===== src/rtl/mips_instr_encoder.sv =====
// ---------------------------------------------------------------------------
// mips_instr_encoder
//
// Program-loader front end that turns decoded instruction fields back into
// 32-bit MIPS words and writes them into instruction memory at consecutive
// word addresses. It covers exactly the opcode set the main control decoder
// accepts: R-type, lw, sw, beq, bne, addi, j, jal and jr.
//
// Ports
//   clk, rst          system clock, synchronous active-high reset
//   start             opens a load session (only looked at while idle)
//   in_valid/in_ready field handshake; a transfer is in_valid & in_ready
//   in_kind           0=R 1=LW 2=SW 3=BEQ 4=BNE 5=ADDI 6=J 7=JAL 8=JR
//   in_rs..in_target  raw instruction fields
//   in_last           marks the final instruction of the session
//   imem_we/addr/wdata/ready   write port toward instruction memory
//   busy, done        session status; done is a one-cycle pulse
//   count             number of words written in this session
//   err_illegal_kind  sticky: a kind of 9..15 was offered
//   err_overflow      sticky: the word address wrapped past all-ones
// ---------------------------------------------------------------------------
module mips_instr_encoder #(
    parameter int ADDR_W    = 8,
    parameter int BASE_ADDR = 0
) (
    input  logic              clk,
    input  logic              rst,
    input  logic              start,
    input  logic              in_valid,
    output logic              in_ready,
    input  logic [3:0]        in_kind,
    input  logic [4:0]        in_rs,
    input  logic [4:0]        in_rt,
    input  logic [4:0]        in_rd,
    input  logic [4:0]        in_shamt,
    input  logic [5:0]        in_funct,
    input  logic [15:0]       in_imm,
    input  logic [25:0]       in_target,
    input  logic              in_last,
    output logic              imem_we,
    output logic [ADDR_W-1:0] imem_addr,
    output logic [31:0]       imem_wdata,
    input  logic              imem_ready,
    output logic              busy,
    output logic              done,
    output logic [ADDR_W:0]   count,
    output logic              err_illegal_kind,
    output logic              err_overflow
);

    localparam logic [ADDR_W-1:0] BASE     = ADDR_W'(BASE_ADDR);
    localparam logic [ADDR_W-1:0] ADDR_ONE = ADDR_W'(1);
    localparam logic [ADDR_W:0]   CNT_ONE  = (ADDR_W + 1)'(1);

    // Kind codes presented on in_kind
    localparam logic [3:0] K_R    = 4'd0;
    localparam logic [3:0] K_LW   = 4'd1;
    localparam logic [3:0] K_SW   = 4'd2;
    localparam logic [3:0] K_BEQ  = 4'd3;
    localparam logic [3:0] K_BNE  = 4'd4;
    localparam logic [3:0] K_ADDI = 4'd5;
    localparam logic [3:0] K_J    = 4'd6;
    localparam logic [3:0] K_JAL  = 4'd7;
    localparam logic [3:0] K_JR   = 4'd8;

    // Primary opcodes (bits 31:26)
    localparam logic [5:0] OP_SPECIAL = 6'b000000;
    localparam logic [5:0] OP_LW      = 6'b100011;
    localparam logic [5:0] OP_SW      = 6'b101011;
    localparam logic [5:0] OP_BEQ     = 6'b000100;
    localparam logic [5:0] OP_BNE     = 6'b000101;
    localparam logic [5:0] OP_ADDI    = 6'b001000;
    localparam logic [5:0] OP_J       = 6'b000010;
    localparam logic [5:0] OP_JAL     = 6'b000011;
    localparam logic [5:0] FN_JR      = 6'b001000;

    typedef enum logic [1:0] {
        IDLE   = 2'd0,
        ACCEPT = 2'd1,
        WRITE  = 2'd2,
        DONE   = 2'd3
    } state_t;

    state_t             state_q;
    state_t             state_d;
    logic [ADDR_W-1:0]  addr_q;
    logic [31:0]        wdata_q;
    logic               last_q;
    logic [ADDR_W:0]    count_q;
    logic               err_ill_q;
    logic               err_ovf_q;

    logic               kind_ok;
    logic               xfer;
    logic               wr_accept;
    logic [31:0]        enc_word;

    function automatic logic legal_kind(input logic [3:0] kind);
        return (kind <= K_JR);
    endfunction

    function automatic logic [31:0] i_type(input logic [5:0] op,
                                           input logic [4:0] rs,
                                           input logic [4:0] rt,
                                           input logic [15:0] imm);
        return {op, rs, rt, imm};
    endfunction

    function automatic logic [31:0] j_type(input logic [5:0] op,
                                           input logic [25:0] target);
        return {op, target};
    endfunction

    // Builds the machine word for one instruction. Fields a kind does not
    // use are simply left out of its layout.
    function automatic logic [31:0] encode(input logic [3:0]  kind,
                                           input logic [4:0]  rs,
                                           input logic [4:0]  rt,
                                           input logic [4:0]  rd,
                                           input logic [4:0]  shamt,
                                           input logic [5:0]  funct,
                                           input logic [15:0] imm,
                                           input logic [25:0] target);
        logic [31:0] w;
        w = 32'h0;
        case (kind)
            K_R:    w = {OP_SPECIAL, rs, rt, rd, shamt, funct};
            K_LW:   w = i_type(OP_LW,   rs, rt, imm);
            K_SW:   w = i_type(OP_SW,   rs, rt, imm);
            K_BEQ:  w = i_type(OP_BEQ,  rs, rt, imm);
            K_BNE:  w = i_type(OP_BNE,  rs, rt, imm);
            K_ADDI: w = i_type(OP_ADDI, rs, rt, imm);
            K_J:    w = j_type(OP_J,   target);
            K_JAL:  w = j_type(OP_JAL, target);
            K_JR:   w = {OP_SPECIAL, rs, 5'd0, 5'd0, 5'd0, FN_JR};
            default: w = 32'h0;
        endcase
        return w;
    endfunction

    assign kind_ok   = legal_kind(in_kind);
    assign xfer      = (state_q == ACCEPT) && in_valid;
    assign wr_accept = (state_q == WRITE) && imem_ready;
    assign enc_word  = encode(in_kind, in_rs, in_rt, in_rd, in_shamt,
                              in_funct, in_imm, in_target);

    // Next-state and state-decoded outputs
    always_comb begin
        state_d  = state_q;
        in_ready = 1'b0;
        imem_we  = 1'b0;
        busy     = 1'b1;
        done     = 1'b0;
        case (state_q)
            IDLE: begin
                busy = 1'b0;
                if (start) begin
                    state_d = ACCEPT;
                end
            end
            ACCEPT: begin
                in_ready = 1'b1;
                if (in_valid) begin
                    if (kind_ok) begin
                        state_d = WRITE;
                    end else if (in_last) begin
                        // An illegal final kind still closes the session.
                        state_d = DONE;
                    end
                end
            end
            WRITE: begin
                imem_we = 1'b1;
                if (imem_ready) begin
                    state_d = last_q ? DONE : ACCEPT;
                end
            end
            DONE: begin
                done    = 1'b1;
                state_d = IDLE;
            end
            default: begin
                state_d = IDLE;
            end
        endcase
    end

    // State, address, word and status registers
    always_ff @(posedge clk) begin
        if (rst) begin
            state_q   <= IDLE;
            addr_q    <= BASE;
            wdata_q   <= 32'h0;
            last_q    <= 1'b0;
            count_q   <= '0;
            err_ill_q <= 1'b0;
            err_ovf_q <= 1'b0;
        end else begin
            state_q <= state_d;

            if ((state_q == IDLE) && start) begin
                addr_q    <= BASE;
                count_q   <= '0;
                err_ill_q <= 1'b0;
                err_ovf_q <= 1'b0;
            end

            if (xfer) begin
                if (kind_ok) begin
                    wdata_q <= enc_word;
                    last_q  <= in_last;
                end else begin
                    err_ill_q <= 1'b1;
                end
            end

            if (wr_accept) begin
                // The address is allowed to wrap; the wrap is flagged but
                // loading carries on from address zero.
                addr_q  <= addr_q + ADDR_ONE;
                count_q <= count_q + CNT_ONE;
                if (&addr_q) begin
                    err_ovf_q <= 1'b1;
                end
            end
        end
    end

    assign imem_addr        = addr_q;
    assign imem_wdata       = wdata_q;
    assign count            = count_q;
    assign err_illegal_kind = err_ill_q;
    assign err_overflow     = err_ovf_q;

endmodule


===== config.mk =====
export PLATFORM = asap7
export DESIGN_NAME = mips_instr_encoder
export DESIGN_NICKNAME = d
export VERILOG_FILES = /design/src/rtl/mips_instr_encoder.sv
export SDC_FILE = /design/constraint.sdc
export NUM_CORES = 1
export LEC_CHECK = 0
export ABC_AREA = 1
export ABC_CLOCK_PERIOD_IN_PS = 200
export BUFFER_PORTS_ARGS = -buffer_cell BUFx2_ASAP7_75t_R
export CAP_MARGIN = 20
export CORE_ASPECT_RATIO = 0.7
export CORE_UTILIZATION = 45
export CORNER = TC
export CTS_BUF_LIST = BUFx4_ASAP7_75t_R BUFx8_ASAP7_75t_R
export DETAILED_ROUTE_END_ITERATION = 16
export HOLD_SLACK_MARGIN = 6.0
export PLACE_DENSITY_LB_ADDON = 0.08
export SYNTH_ARGS = -nofsm -noshare
export SYNTH_HDL_FRONTEND = slang
export SYNTH_SLANG_ARGS = --single-unit

===== constraint.sdc =====
# times in ps, capacitances in fF
create_clock -name clk -period 200 [get_ports clk]
set_input_delay 10 -clock clk [delete_from_list [all_inputs] [get_ports clk]]
set_output_delay 10 -clock clk [all_outputs]
set_load 0.5 [all_outputs]

# Word-level counts from Yosys, hierarchy flattened
# Index checks and enable logic that the tools add are counted.
dict set report word_totals {
  register_bits 54
  inputBits 78
}
dict set report classes {
  n_addsub 2
  n_lt_le_gt_ge 1
  eq_ne 15
  mux 22
  n_reduce_logical 9
}
# cell n
set op_table {}
lappend op_table {{32-bit case mux with 9 select lines} 1}
lappend op_table {{9-bit two-way mux} 2}
lappend op_table {{4-bit by 3-bit equality test with 1-bit output, second input constant} 4}
lappend op_table {{8-bit two-way mux} 2}
lappend op_table {{2-bit two-way mux} 6}
lappend op_table {{1-bit two-way mux} 10}
lappend op_table {{9-bit by 1-bit adder with 9-bit output, second input constant} 1}
lappend op_table {{8-bit by 1-bit adder with 8-bit output, second input constant} 1}
lappend op_table {{4-bit by 2-bit equality test with 1-bit output, second input constant} 2}
lappend op_table {{2-bit case mux with 4 select lines} 1}
lappend op_table {{8-bit AND reduction} 1}
lappend op_table {{2-bit inequality test, second input constant} 3}
lappend op_table {{2-bit equality test, second input constant} 2}
lappend op_table {{4-bit by 1-bit equality test with 1-bit output, second input constant} 1}
lappend op_table {{4-bit equality test, second input constant} 1}
lappend op_table {{4-bit less-or-equal comparator, second input constant} 1}
lappend op_table {{4-bit zero test} 1}
lappend op_table {{4-bit AND reduction} 1}
lappend op_table {{1-bit logical AND} 3}
lappend op_table {{3-bit inequality test, second input constant} 1}
lappend op_table {{2-bit by 1-bit equality test with 1-bit output, second input constant} 1}
lappend op_table {{2-bit zero test} 1}
lappend op_table {{2-bit AND reduction} 1}
lappend op_table {{2-bit nonzero test} 1}

# Depth between registers and ports, before layout
# Gate-level depths: netlist (run 1).
dict set report depth {
  depth_word 5
  depth_mapped 9
  depth_no_buf 7
}

# Worst setup path before layout (run 1)
# Ideal clock, no wire load.
dict set report synth_path {
  path_kind {register -> register}
  from {register state_q[1]}
  to {register wdata_q[31] (netlist: imem_wdata[31])}
  arrival_time_ps 210.9
  setup_slack_ps -31.6
  stages_incl_launch_ff 10
  n_path_buf 3
  cell_sequence {DFFHQNx1 > BUFx6f > INVx5 > NOR2x2 > NAND2x2 > NOR2x2 > BUFx6f > BUFx12f > AO21x1 > AOI21x1}
}
dict set report synth_via {
  elab_chain_cells 3
}
# item line
set synth_lines {}
lappend synth_lines {{start: declaration} 84} ;# state_t state_q;
lappend synth_lines {{start signal: assignment} 199} ;# state_q <= state_d;
lappend synth_lines {{2-bit by 1-bit equality test with 1-bit output} 142} ;# assign xfer = (state_q == ACCEPT) && in_valid;
lappend synth_lines {{1-bit logical AND} 142}
lappend synth_lines {{2-bit AND reduction (no line)} n/a}
lappend synth_lines {{end signal: assignment} 210} ;# wdata_q <= enc_word;
lappend synth_lines {{end: declaration} 87} ;# logic [31:0] wdata_q;
# No other way between the ends.
# A chain may end at the register's enable or synchronous reset.

# Worst setup path after layout (run 1)
dict set report layout_path {
  from {register state_q[1]}
  to {register wdata_q[5] (netlist: imem_wdata[5])}
}
# The elaborated chain is that of the path after synthesis.

==> metrics.log, run 1 <==
INFO  metric powerDensity = 10,200 mW/mm^2
INFO  metric tns = -1193 ps
INFO  metric crit_family = simple AND/OR/NAND/NOR gates
INFO  metric critPathMaxFanout = 11
INFO  metric drt_first_iter_violations = 63
INFO  metric hold_viol = 0
INFO  metric r2r-start = state_q[1]$_SDFFE_PP0P_
INFO  metric cts.path.max_buffers = 2
INFO  metric post_synth_instance_area = 50.3 um^2
INFO  metric final-setup-viol-count = 55
INFO  metric internal_power = 548 uW
INFO  metric pin_count_of_the_biggest_net_entering_global_routing = 26
INFO  metric average_wire_length_per_cell_after_detail_routing = 1.68 um
INFO  metric max_cap_viol_count = 0
INFO  metric hold_class = in -> reg
INFO  metric layout.cell_area.non_filler = 76.8 um^2
INFO  metric crit_path_max_incr_delay = 58 ps
INFO  metric rr_endpoint = imem_wdata[5]$_SDFFE_PP0P_
INFO  metric critical_path.startpoint_type = flop
INFO  metric fmaxAchievable = 4360 MHz
INFO  metric drt_pre_antenna_iters = 2
INFO  metric maxSlewHeadroom = 0.798
INFO  metric power.switching = 237 uW
INFO  metric layout_setup_ws = -29.4 ps
INFO  metric clock_sinks = 53
INFO  metric holdWs = 9.45 ps
INFO  metric antenna_violating_nets_post_route = 0
INFO  metric die_area = 159 um^2
INFO  metric synth.net_count = 498
INFO  metric share_clk_of_total_power = 0.232
INFO  metric worstSkewPairLatency = 60 ps
INFO  metric placed_cell_area = 63.9 um^2
INFO  metric grt_setup_unrepaired = yes
INFO  metric io_buffer_count = 131
INFO  metric cts_root_buffer = BUFx4
INFO  metric yosysWarningCount = 1
INFO  metric combinational_power_share = 0.336
INFO  metric diodes = 0
INFO  metric floorplan.die.height = 10.8 um
INFO  metric status = finished, violations left
INFO  metric timing.hold.worst.start = in_valid
INFO  metric drt_drc_violations_left = 0
INFO  metric most-common-layout-cells = BUFx2, INVx1, DFFHQNx1, AOI21x1, OAI21x1
INFO  metric hold_end = err_illegal_kind$_SDFF_PP0_
INFO  metric setup.worst_path.end_class = flop
INFO  metric detail_route.wirelength = 1320 um
INFO  metric num-nets-final = 798
INFO  metric initial_core_util = 0.463
INFO  metric crit_top_cell = NOR2x2
INFO  metric vias_per_cell = 6.03
INFO  metric timing.critical_path.buf_inv = 3
INFO  metric synthToLayoutAreaGrowth = 52.6%
INFO  metric grt_overflow_total = 0
INFO  metric io-pin-count = 133
INFO  metric slowest_cp_cell = DFFHQNx1
INFO  metric finalWeightedCongestion = 0.555
INFO  metric crit_type = reg -> reg
INFO  metric clk_pin_slew_worst_paths = 30 ps
INFO  metric vdd_drop_max = 0.00357 V
INFO  metric total_leakage_power = 0.0752 uW
INFO  metric dpl_ws = -26.7 ps
INFO  metric hpwlAfterDp = 921 um
INFO  metric worst-endpoint-arrival = 276 ps
INFO  metric seq_pwr_share = 0.431
INFO  metric tritoncts_clock_tree = done
INFO  metric synth.distinct_cells = 28
INFO  metric finalCritPeriodShare = 1.15
INFO  metric ff2ff_setup_slack = -29 ps
INFO  metric synth.ff_latch_count = 53
INFO  metric syn_area_per_cell = 0.120 um^2
INFO  metric report.power.total = 785 uW
INFO  metric min_period = 229 ps
INFO  metric fp-row-count = 32
INFO  metric via_count = 4,735
INFO  metric track_usage = 0.105
INFO  metric failing_checks = negative setup slack
INFO  metric layout.cells.most_common = BUFx2
INFO  metric yosysSeqAreaShare = 0.307
INFO  metric final_layout_size_suffix_gt1_frac = 0.517
INFO  metric chipWidth = 14.6 um
INFO  metric hold_depth = 4
INFO  metric worst_pin_slew = 64.6 ps
INFO  metric drv_slew = 0
INFO  metric first_global_vias = 4,799
INFO  metric placeableCoreArea = 109 um^2
INFO  metric reg2reg_depth = 8
INFO  metric cts_inserted_buffers = 5
INFO  metric netSwitchingFraction = 0.302
INFO  metric finClkSkew = 4.29 ps
INFO  metric h-tree-depth = 2
INFO  metric worst_ep_required_time = 247 ps
INFO  metric grt_pass1_wl = 2170 um
INFO  metric post_synth_inst_count = 420
INFO  metric crit_chain = BUFx3 -> INVx5 -> NOR2x2 -> NAND2x2 -> NOR2x2 -> BUFx4f -> AND3x1 -> AOI21x1
-- routing by layer --
metal	up-vias	global-route usage	wire, um
M5	0	0.0351	62
M1	1962	-	-
M3	260	0.203	626
M6	0	0	0
M2	2435	0.229	495
M7	-	0	0
M4	78	0.0459	138
-- stage by stage --
step / utilization / std cells
5_1_grt: 0.706 / 785
3_3_place_gp: 0.588 / 634
3_5_place_dp: 0.588 / 634
2_1_floorplan: - / 420
6_report: 0.706 / 785
4_1_cts: 0.699 / 783
-- area by class of cell --
class                           count  area [um^2]
Clock buffer                        7        0.860
Clock inverter                      1       0.0583
Fill cell                         571         31.9
Inverter                           69         3.25
Multi-Input combinational cell    271         29.8
Sequential cell                    53         15.5
Tap cell                           64         1.87
Tie cell                            1       0.0437
Timing Repair Buffer              319         25.4
-- cell usage after synthesis --
cell type | n | area, um^2
NAND2x1 | 34 | 2.97
INVx1 | 66 | 2.89
NOR3x1 | 4 | 0.642
DFFHQNx1 | 53 | 15.5
INVx2 | 1 | 0.0583
NAND2x2 | 1 | 0.146
AOI21x1 | 42 | 4.90
TIELOx1 | 1 | 0.0437
AO21x1 | 19 | 1.66
NOR2x2 | 3 | 0.437
OAI22x1 | 2 | 0.292
OAI21x1 | 42 | 4.90
BUFx3 | 3 | 0.262
AND3x1 | 32 | 2.80
BUFx4f | 1 | 0.117
BUFx6f | 8 | 1.17
NOR2x1 | 38 | 3.32
AND4x1 | 2 | 0.204
BUFx2 | 13 | 0.948
NAND3x1 | 19 | 3.05
AND2x2 | 6 | 0.525
BUFx12f | 1 | 0.262
INVx3 | 1 | 0.0729
INVx5 | 1 | 0.102
OA21x2 | 14 | 1.43
AOI211x1 | 3 | 0.525
OR3x1 | 4 | 0.350
AO22x1 | 6 | 0.787
-- worst reg2reg max path, stage delays in order (launching register included) --
cell and delay (ps):
DFFHQNx1 58, BUFx3 27, INVx5 11, NOR2x2 13, NAND2x2 14, NOR2x2 23
BUFx4f 34, AND3x1 25, AOI21x1 12
-- worst max path at each step --
stage / startpoint / end / slack, ps / cells after the start
after global placement: state_q[1]$_SDFFE_PP0P_ / imem_wdata[15]$_SDFFE_PP0P_ / -23 / 7
after global routing: state_q[1]$_SDFFE_PP0P_ / imem_wdata[20]$_SDFFE_PP0P_ / -37 / 9
after floorplan: state_q[1]$_SDFFE_PP0P_ / imem_wdata[31]$_SDFFE_PP0P_ / -32 / 9
after detailed placement: state_q[1]$_SDFFE_PP0P_ / imem_wdata[9]$_SDFFE_PP0P_ / -27 / 7
final: state_q[1]$_SDFFE_PP0P_ / imem_wdata[5]$_SDFFE_PP0P_ / -29 / 8
after CTS: state_q[1]$_SDFFE_PP0P_ / imem_wdata[23]$_SDFFE_PP0P_ / -25 / 8
-- power groups by stage --
| stage | clock, uW | combinational, uW | sequential, uW |
|---|---|---|---|
| floorplan | 0 | 129 | 352 |
| global placement | 0 | 199 | 353 |
| detailed placement | 0 | 200 | 353 |
| CTS | 183 | 257 | 339 |
| global route | 193 | 276 | 339 |
| finish | 182 | 264 | 339 |
-- what timing repair did --
action                     in CTS  in global routing
hold buffers                  131                  0
setup buffers                   9                  4
hold endpoints to repair       38                  0
setup endpoints to repair      55                 55
pin swaps                      16                 15
resized for setup              13                 17
cloned                          1                  0
-- registers in the layout, summed over array words and instances (netlist names) --
name,flops
err_illegal_kind,1
count,9
imem_addr,8
err_overflow,1
state_q,2
imem_wdata,31
last_q,1
-- kinds of logic after synthesis --
kind of cell           Yosys count  synth area share
buffers and inverters           95             0.117
other                            1          0.000869
DFF                             53             0.307
and+or+nand+nor                143             0.287
AOI/OAI and AO/OA              128             0.288
Note: power is estimated with default switching activity, not from simulation.
==> run 2, diff against run 1 <==
--- a/config.mk
+++ b/config.mk
@@ -9,13 +9,15 @@
 export ABC_CLOCK_PERIOD_IN_PS = 200
 export BUFFER_PORTS_ARGS = -buffer_cell BUFx2_ASAP7_75t_R
 export CAP_MARGIN = 20
-export CORE_ASPECT_RATIO = 0.7
+export CORE_ASPECT_RATIO = 1.25
 export CORE_UTILIZATION = 45
 export CORNER = TC
 export CTS_BUF_LIST = BUFx4_ASAP7_75t_R BUFx8_ASAP7_75t_R
 export DETAILED_ROUTE_END_ITERATION = 16
 export HOLD_SLACK_MARGIN = 6.0
 export PLACE_DENSITY_LB_ADDON = 0.08
+export RECOVER_POWER = 100
+export SKIP_LAST_GASP = 1
 export SYNTH_ARGS = -nofsm -noshare
 export SYNTH_HDL_FRONTEND = slang
 export SYNTH_SLANG_ARGS = --single-unit
==> run 2 against run 1 <==
  * Via count decreased by 2.0%
  * Hold slack got worse by 2.3 ps
  * Flip-flop and latch count unchanged
  * Final cell count increased by 2.9%
  * The flow still finishes with violations (negative setup slack)
  * Routed wire length decreased by 6.2%
  * Power decreased by 1.4%
  * Critical endpoint is now imem_wdata[31]$_SDFFE_PP0P_
  * Combinational power increased by 2%
==> metrics.log, run 2 (synthesis gave the netlist of run 1 again) <==
INFO  metric num-nets-final = 799
INFO  metric rr_endpoint = imem_wdata[31]$_SDFFE_PP0P_
INFO  metric fmaxAchievable = 4420 MHz
INFO  metric floorplan.die.height = 13.8 um
INFO  metric drt_pre_antenna_iters = 4
INFO  metric worstSkewPairLatency = 59 ps
INFO  metric hold_viol = 0
INFO  metric initial_core_util = 0.461
INFO  metric maxSlewHeadroom = 0.804
INFO  metric number_of_flip_flops_in_the_largest_register = 31
INFO  metric critPathMaxFanout = 17
INFO  metric vdd_drop_max = 0.00592 V
INFO  metric pin_count_of_the_biggest_net_entering_global_routing = 20
INFO  metric reg2reg_depth = 8
INFO  metric clk_pin_slew_worst_paths = 30 ps
INFO  metric via_count = 4,638
INFO  metric grt_pass1_wl = 2090 um
INFO  metric io-pin-count = 133
INFO  metric most-common-layout-cells = BUFx2, INVx1, DFFHQNx1, AOI21x1, OAI21x1
INFO  metric critical_path.startpoint_type = flop
INFO  metric fin_cells = 808
INFO  metric share_clk_of_total_power = 0.216
INFO  metric combinational_power_share = 0.346
INFO  metric first_global_vias = 4,875
INFO  metric m2Wirelength = 411 um
INFO  metric layout_setup_ws = -26.1 ps
INFO  metric sequential_cell_area = 15.5 um^2
INFO  metric grt_overflow_total = 0
INFO  metric finClkSkew = 3.55 ps
INFO  metric h-tree-depth = 2
INFO  metric hpwlAfterDp = 922 um
INFO  metric internal_power = 538 uW
INFO  metric drt_first_iter_violations = 81
INFO  metric tritoncts_clock_tree = done
INFO  metric m4_length = 105 um
INFO  metric antenna_violating_nets_post_route = 0
INFO  metric final-setup-viol-count = 55
INFO  metric status = finished, violations left
INFO  metric timing.hold.worst.start = in_target[3]
INFO  metric worst_pin_slew = 62.8 ps
INFO  metric layout.cells.most_common = BUFx2
INFO  metric fp-row-count = 43
INFO  metric hold_depth = 5
INFO  metric track_usage = 0.0981
INFO  metric chipWidth = 11.5 um
INFO  metric cts_root_buffer = BUFx4
INFO  metric cts.path.max_buffers = 2
INFO  metric r2r-start = state_q[1]$_SDFFE_PP0P_
INFO  metric finalCritPeriodShare = 1.13
INFO  metric powerDensity = 9990 mW/mm^2
INFO  metric diodes = 0
INFO  metric cts_inserted_buffers = 5
INFO  metric placed_cell_area = 65.0 um^2
INFO  metric detail_route.wirelength = 1240 um
INFO  metric hold_class = in -> reg
INFO  metric ff2ff_setup_slack = -26 ps
INFO  metric m3WireLength = 653 um
INFO  metric average_wire_length_per_cell_after_detail_routing = 1.53 um
INFO  metric worst_ep_required_time = 246 ps
INFO  metric crit_type = reg -> reg
INFO  metric die_area = 158 um^2
INFO  metric grt_setup_unrepaired = yes
INFO  metric io_buffer_count = 131
INFO  metric dp.cells = 660
INFO  metric finalWeightedCongestion = 0.537
INFO  metric failing_checks = negative setup slack
INFO  metric synthToLayoutAreaGrowth = 54.0%
INFO  metric placeableCoreArea = 109 um^2
INFO  metric drv_slew = 0
INFO  metric layout.cell_area.non_filler = 77.5 um^2
INFO  metric power.switching = 235 uW
INFO  metric netSwitchingFraction = 0.304
INFO  metric min_period = 226 ps
INFO  metric multi_input_comb_area = 29.8 um^2
INFO  metric max_cap_viol_count = 0
INFO  metric drt_drc_violations_left = 0
INFO  metric seq_pwr_share = 0.438
INFO  metric hold_end = imem_wdata[3]$_SDFFE_PP0P_
INFO  metric clock_sinks = 53
INFO  metric vias_per_cell = 5.74
INFO  metric worst-endpoint-arrival = 272 ps
INFO  metric fillers = 590
INFO  metric setup.worst_path.end_class = flop
INFO  metric total_leakage_power = 0.0753 uW
INFO  metric final_layout_size_suffix_gt1_frac = 0.512
-- run 2: cell types whose count changed in the layout (fill, tap and decap cells not counted), sizes merged --
cell  delta
BUF      +1
-- run 2: final cells by class --
class | count | share of cell area
Timing Repair Buffer | 320 | 0.332
Sequential cell | 53 | 0.199
Tie cell | 1 | 0.000565
Clock buffer | 7 | 0.00922
Clock inverter | 1 | 0.00113
Multi-Input combinational cell | 271 | 0.384
Tap cell | 86 | 0.0324
Inverter | 69 | 0.0412
-- run 2: how the worst max path moves through the flow --
stage	from	endpoint	slack (ps)	cells after the start
after floorplan	state_q[1]$_SDFFE_PP0P_	imem_wdata[31]$_SDFFE_PP0P_	-32	9
after global placement	state_q[1]$_SDFFE_PP0P_	count[4]$_SDFFE_PP0P_	-23	7
after detailed placement	state_q[1]$_SDFFE_PP0P_	count[4]$_SDFFE_PP0P_	-26	7
after CTS	state_q[1]$_SDFFE_PP0P_	imem_wdata[31]$_SDFFE_PP0P_	-24	8
after global routing	state_q[1]$_SDFFE_PP0P_	imem_wdata[31]$_SDFFE_PP0P_	-39	8
final	state_q[1]$_SDFFE_PP0P_	imem_wdata[31]$_SDFFE_PP0P_	-26	8
-- run 2: routing by layer --
layer | global-route usage | share of wire | vias up
M7 | 0 | 0 | -
M6 | 0 | 0 | 0
M5 | 0.0392 | 0.056 | 0
M4 | 0.0376 | 0.085 | 76
M3 | 0.217 | 0.53 | 213
M2 | 0.182 | 0.33 | 2385
M1 | - | - | 1964
-- run 2: timing repair --
item / 4_1_cts / 5_1_grt
cloned: 1 / 0
endpoints found under the setup margin: 56 / 56
hold buffers: 130 / 0
setup buffers: 8 / 1
hold endpoints to repair: 37 / 0
resized for setup: 15 / 12
pin swaps: 19 / 14
-- run 2: worst max-delay path, stage by stage, from the launching register on --
cell and delay, ps:
DFFHQNx1 59, BUFx3 27, INVx5 10, NOR2x2 12, NAND2x2 13, NOR2x2 18
BUFx6f 29, AO21x1 28, AOI21x1 13
-- run 2: power by group through the flow --
| stage | sequential, uW | clock (uW) | combinational, uW |
|---|---|---|---|
| 6_report | 339 | 167 | 268 |
| 5_1_grt | 339 | 179 | 280 |
| 4_1_cts | 339 | 170 | 260 |
| 3_5_place_dp | 353 | 0 | 203 |
| 3_3_place_gp | 353 | 0 | 201 |
| 2_1_floorplan | 352 | 0 | 129 |
-- run 2: stage by stage --
stage                     TNS, ps  power, uW  setup slack [ps]  utilization  hold slack, ps
after floorplan              -757        481             -31.5            -            12.4
after global placement       -723        554             -23.0        0.596            31.0
after detailed placement     -851        556             -25.9        0.596            31.6
after CTS                    -869        768             -24.2        0.705            6.31
after global routing        -1612        798             -38.9        0.710            6.32
final                       -1001        774             -26.1        0.710            7.19
==> run 3, diff against run 2 <==
--- a/config.mk
+++ b/config.mk
@@ -5,7 +5,6 @@
 export SDC_FILE = /design/constraint.sdc
 export NUM_CORES = 1
 export LEC_CHECK = 0
-export ABC_AREA = 1
 export ABC_CLOCK_PERIOD_IN_PS = 200
 export BUFFER_PORTS_ARGS = -buffer_cell BUFx2_ASAP7_75t_R
 export CAP_MARGIN = 20
@@ -13,6 +12,7 @@
 export CORE_UTILIZATION = 45
 export CORNER = TC
 export CTS_BUF_LIST = BUFx4_ASAP7_75t_R BUFx8_ASAP7_75t_R
+export CTS_CLUSTER_DIAMETER = 40
 export DETAILED_ROUTE_END_ITERATION = 16
 export HOLD_SLACK_MARGIN = 6.0
 export PLACE_DENSITY_LB_ADDON = 0.08
==> run 3 against run 2 <==
  * The flow still finishes with violations (negative setup slack)
  * Largest cell class unchanged
  * Final cell count shrank 17%
  * Non-clock buffer count is 55 lower
  * Fmax shrank 2.8%
  * First-iteration DRC count increased by 25%
  * Clock skew increased by 0.066 ps
  * Power down 9.9%
  * Highest routed layer unchanged
  * Flip-flop and latch count unchanged
  * Critical endpoint is now imem_wdata[24]$_SDFFE_PP0P_
==> metrics.log, run 3 <==
INFO  metric status = finished, violations left
INFO  metric failing_checks = negative setup slack
INFO  metric hold_viol = 0
INFO  metric total_leakage_power = 0.0676 uW
INFO  metric die_area = 138 um^2
INFO  metric ff2ff_setup_slack = -33 ps
INFO  metric chipWidth = 10.7 um
INFO  metric synthDominantCellAreaShare = 0.361
INFO  metric synth_ff_type = DFFHQNx1
INFO  metric h-tree-depth = 2
INFO  metric antenna_violating_nets_post_route = 0
INFO  metric m4_length = 115 um
INFO  metric syn_area_per_cell = 0.126 um^2
INFO  metric first_global_vias = 4,065
INFO  metric io-pin-count = 133
INFO  metric final_layout_size_suffix_gt1_frac = 0.637
INFO  metric layout.cells.most_common = BUFx2
INFO  metric synth_top_cells_by_count = INVx1, DFFHQNx1, NAND2x1
INFO  metric setup.worst_path.end_class = flop
INFO  metric seq_pwr_share = 0.486
INFO  metric pin_count_of_the_biggest_net_entering_global_routing = 22
INFO  metric cts_inserted_buffers = 5
INFO  metric m2Wirelength = 350 um
INFO  metric crit_type = reg -> reg
INFO  metric fp-row-count = 40
INFO  metric min_period = 233 ps
INFO  metric grt_setup_unrepaired = yes
INFO  metric drv_slew = 0
INFO  metric maxSlewHeadroom = 0.816
INFO  metric hold_class = in -> reg
INFO  metric cts.path.max_buffers = 2
INFO  metric placeableCoreArea = 93.9 um^2
INFO  metric share_clk_of_total_power = 0.239
INFO  metric worst_pin_slew = 59.0 ps
INFO  metric clock_sinks = 53
INFO  metric async_reset_ff_frac = 0
INFO  metric final-setup-viol-count = 55
INFO  metric drt_first_iter_violations = 101
INFO  metric post_synth_inst_count = 339
INFO  metric drt_drc_violations_left = 0
INFO  metric via_count = 4,158
INFO  metric tritoncts_clock_tree = done
INFO  metric number_of_flip_flops_in_the_largest_register = 31
INFO  metric vias_per_cell = 6.22
INFO  metric synth.ff_latch_count = 53
INFO  metric powerDensity = 10,500 mW/mm^2
INFO  metric synth.net_count = 417
INFO  metric internal_power = 517 uW
INFO  metric initial_core_util = 0.456
INFO  metric num-nets-final = 666
INFO  metric average_wire_length_per_cell_after_detail_routing = 1.64 um
INFO  metric combinational_power_share = 0.275
INFO  metric cts_root_buffer = BUFx4
INFO  metric most-common-layout-cells = BUFx2, INVx1, DFFHQNx1, BUFx3, OA211x2
INFO  metric synth_area_leader_cell = DFFHQNx1
INFO  metric yosysSeqAreaShare = 0.361
INFO  metric clk_pin_slew_worst_paths = 28 ps
INFO  metric finalCritPeriodShare = 1.16
INFO  metric finalWeightedCongestion = 0.564
INFO  metric detail_route.wirelength = 1100 um
INFO  metric grt_overflow_total = 0
INFO  metric diodes = 0
INFO  metric worst-endpoint-arrival = 280 ps
INFO  metric worst_ep_required_time = 247 ps
INFO  metric m3WireLength = 563 um
INFO  metric yosysWarningCount = 1
INFO  metric track_usage = 0.0972
INFO  metric netSwitchingFraction = 0.259
INFO  metric io_buffer_count = 131
INFO  metric post_synth_instance_area = 42.8 um^2
INFO  metric worstSkewPairLatency = 59 ps
INFO  metric layout_setup_ws = -32.6 ps
INFO  metric drt_pre_antenna_iters = 3
INFO  metric synth.distinct_cells = 32
INFO  metric fmaxAchievable = 4300 MHz
INFO  metric vdd_drop_max = 0.00393 V
INFO  metric critical_path.startpoint_type = flop
INFO  metric grt_pass1_wl = 1740 um
INFO  metric most_used_standard_cell_by_instance_count_after_synthesis = INVx1
INFO  metric report.power.total = 697 uW
INFO  metric hpwlAfterDp = 783 um
INFO  metric floorplan.die.height = 12.9 um
INFO  metric finClkSkew = 3.62 ps
INFO  metric max_cap_viol_count = 0
INFO  metric synthToLayoutAreaGrowth = 55.6%
INFO  metric holdWs = 8.37 ps
INFO  metric power.switching = 181 uW
INFO  metric critPathMaxFanout = 13
INFO  metric netlist_top_cells_area = DFFHQNx1, NAND2x1, OA211x2, INVx1, AO222x2
## run 3: power by group through the flow
stage	clock (uW)	sequential (uW)	combinational (uW)
2_1_floorplan	0	352	95.5
3_3_place_gp	0	352	148
5_1_grt	179	339	200
3_5_place_dp	0	352	149
4_1_cts	170	339	180
6_report	167	339	192
## run 3: per-stage QoR
| step | utilization | cells | instance area (um^2) | setup TNS [ps] | worst slack (ps) |
|---|---|---|---|---|---|
| after CTS | 0.687 | 649 | 64.5 | -1216 | -28.3 |
| final | 0.709 | 669 | 66.6 | -1297 | -32.6 |
| after detailed placement | 0.613 | 570 | 57.6 | -883 | -33.1 |
| after global routing | 0.709 | 669 | 66.6 | -1566 | -35.2 |
| after global placement | 0.613 | 570 | 57.6 | -859 | -30.8 |
| after floorplan | - | 339 | 44.3 | -1381 | -37.0 |
## run 3: layout make-up
class | count | area, um^2
clock buffer | 8 | 0.816
fill | 542 | 27.3
inverter | 61 | 2.70
multi-input combinational | 201 | 23.9
sequential | 53 | 15.5
tap | 80 | 2.33
tie | 1 | 0.0437
timing repair buffer | 265 | 21.3
## run 3: final timing paths
path,from,to,depth (start not counted)
max,state_q[1]$_SDFFE_PP0P_,imem_wdata[24]$_SDFFE_PP0P_,5
min,in_last,state_q[1]$_SDFFE_PP0P_,5
max reg2reg,state_q[1]$_SDFFE_PP0P_,imem_wdata[24]$_SDFFE_PP0P_,5
min reg2reg,count[8]$_SDFFE_PP0P_,count[8]$_SDFFE_PP0P_,2
## run 3: layer usage
layer	up-vias	GRT usage	share of wire
M6	0	0	0
M1	1691	-	-
M4	71	0.0474	0.10
M3	236	0.215	0.51
M7	-	0	0
M2	2160	0.171	0.32
M5	0	0.0404	0.064
## run 3: critical path, stage by stage, from the launching register on
cell	delay, ps
DFFHQNx1	64
INVx2	12
OR4x2	59
BUFx10	40
NAND2x2	13
AND3x2	28
## run 3: cells by family after synthesis
family	after synthesis	synth area share
and+or+nand+nor	111	0.239
buffers and inverters	84	0.122
DFF	53	0.361
xor gates and xnor gates	3	0.0112
other	1	0.00102
AOI/OAI and AO/OA	87	0.266
## run 3: timing repair
action	in CTS	in global routing
endpoints found under the hold margin	38	12
pin swaps	18	6
gates resized for setup	17	13
setup buffers	6	3
cloned	3	0
setup endpoints to repair	54	55
hold buffers	62	17
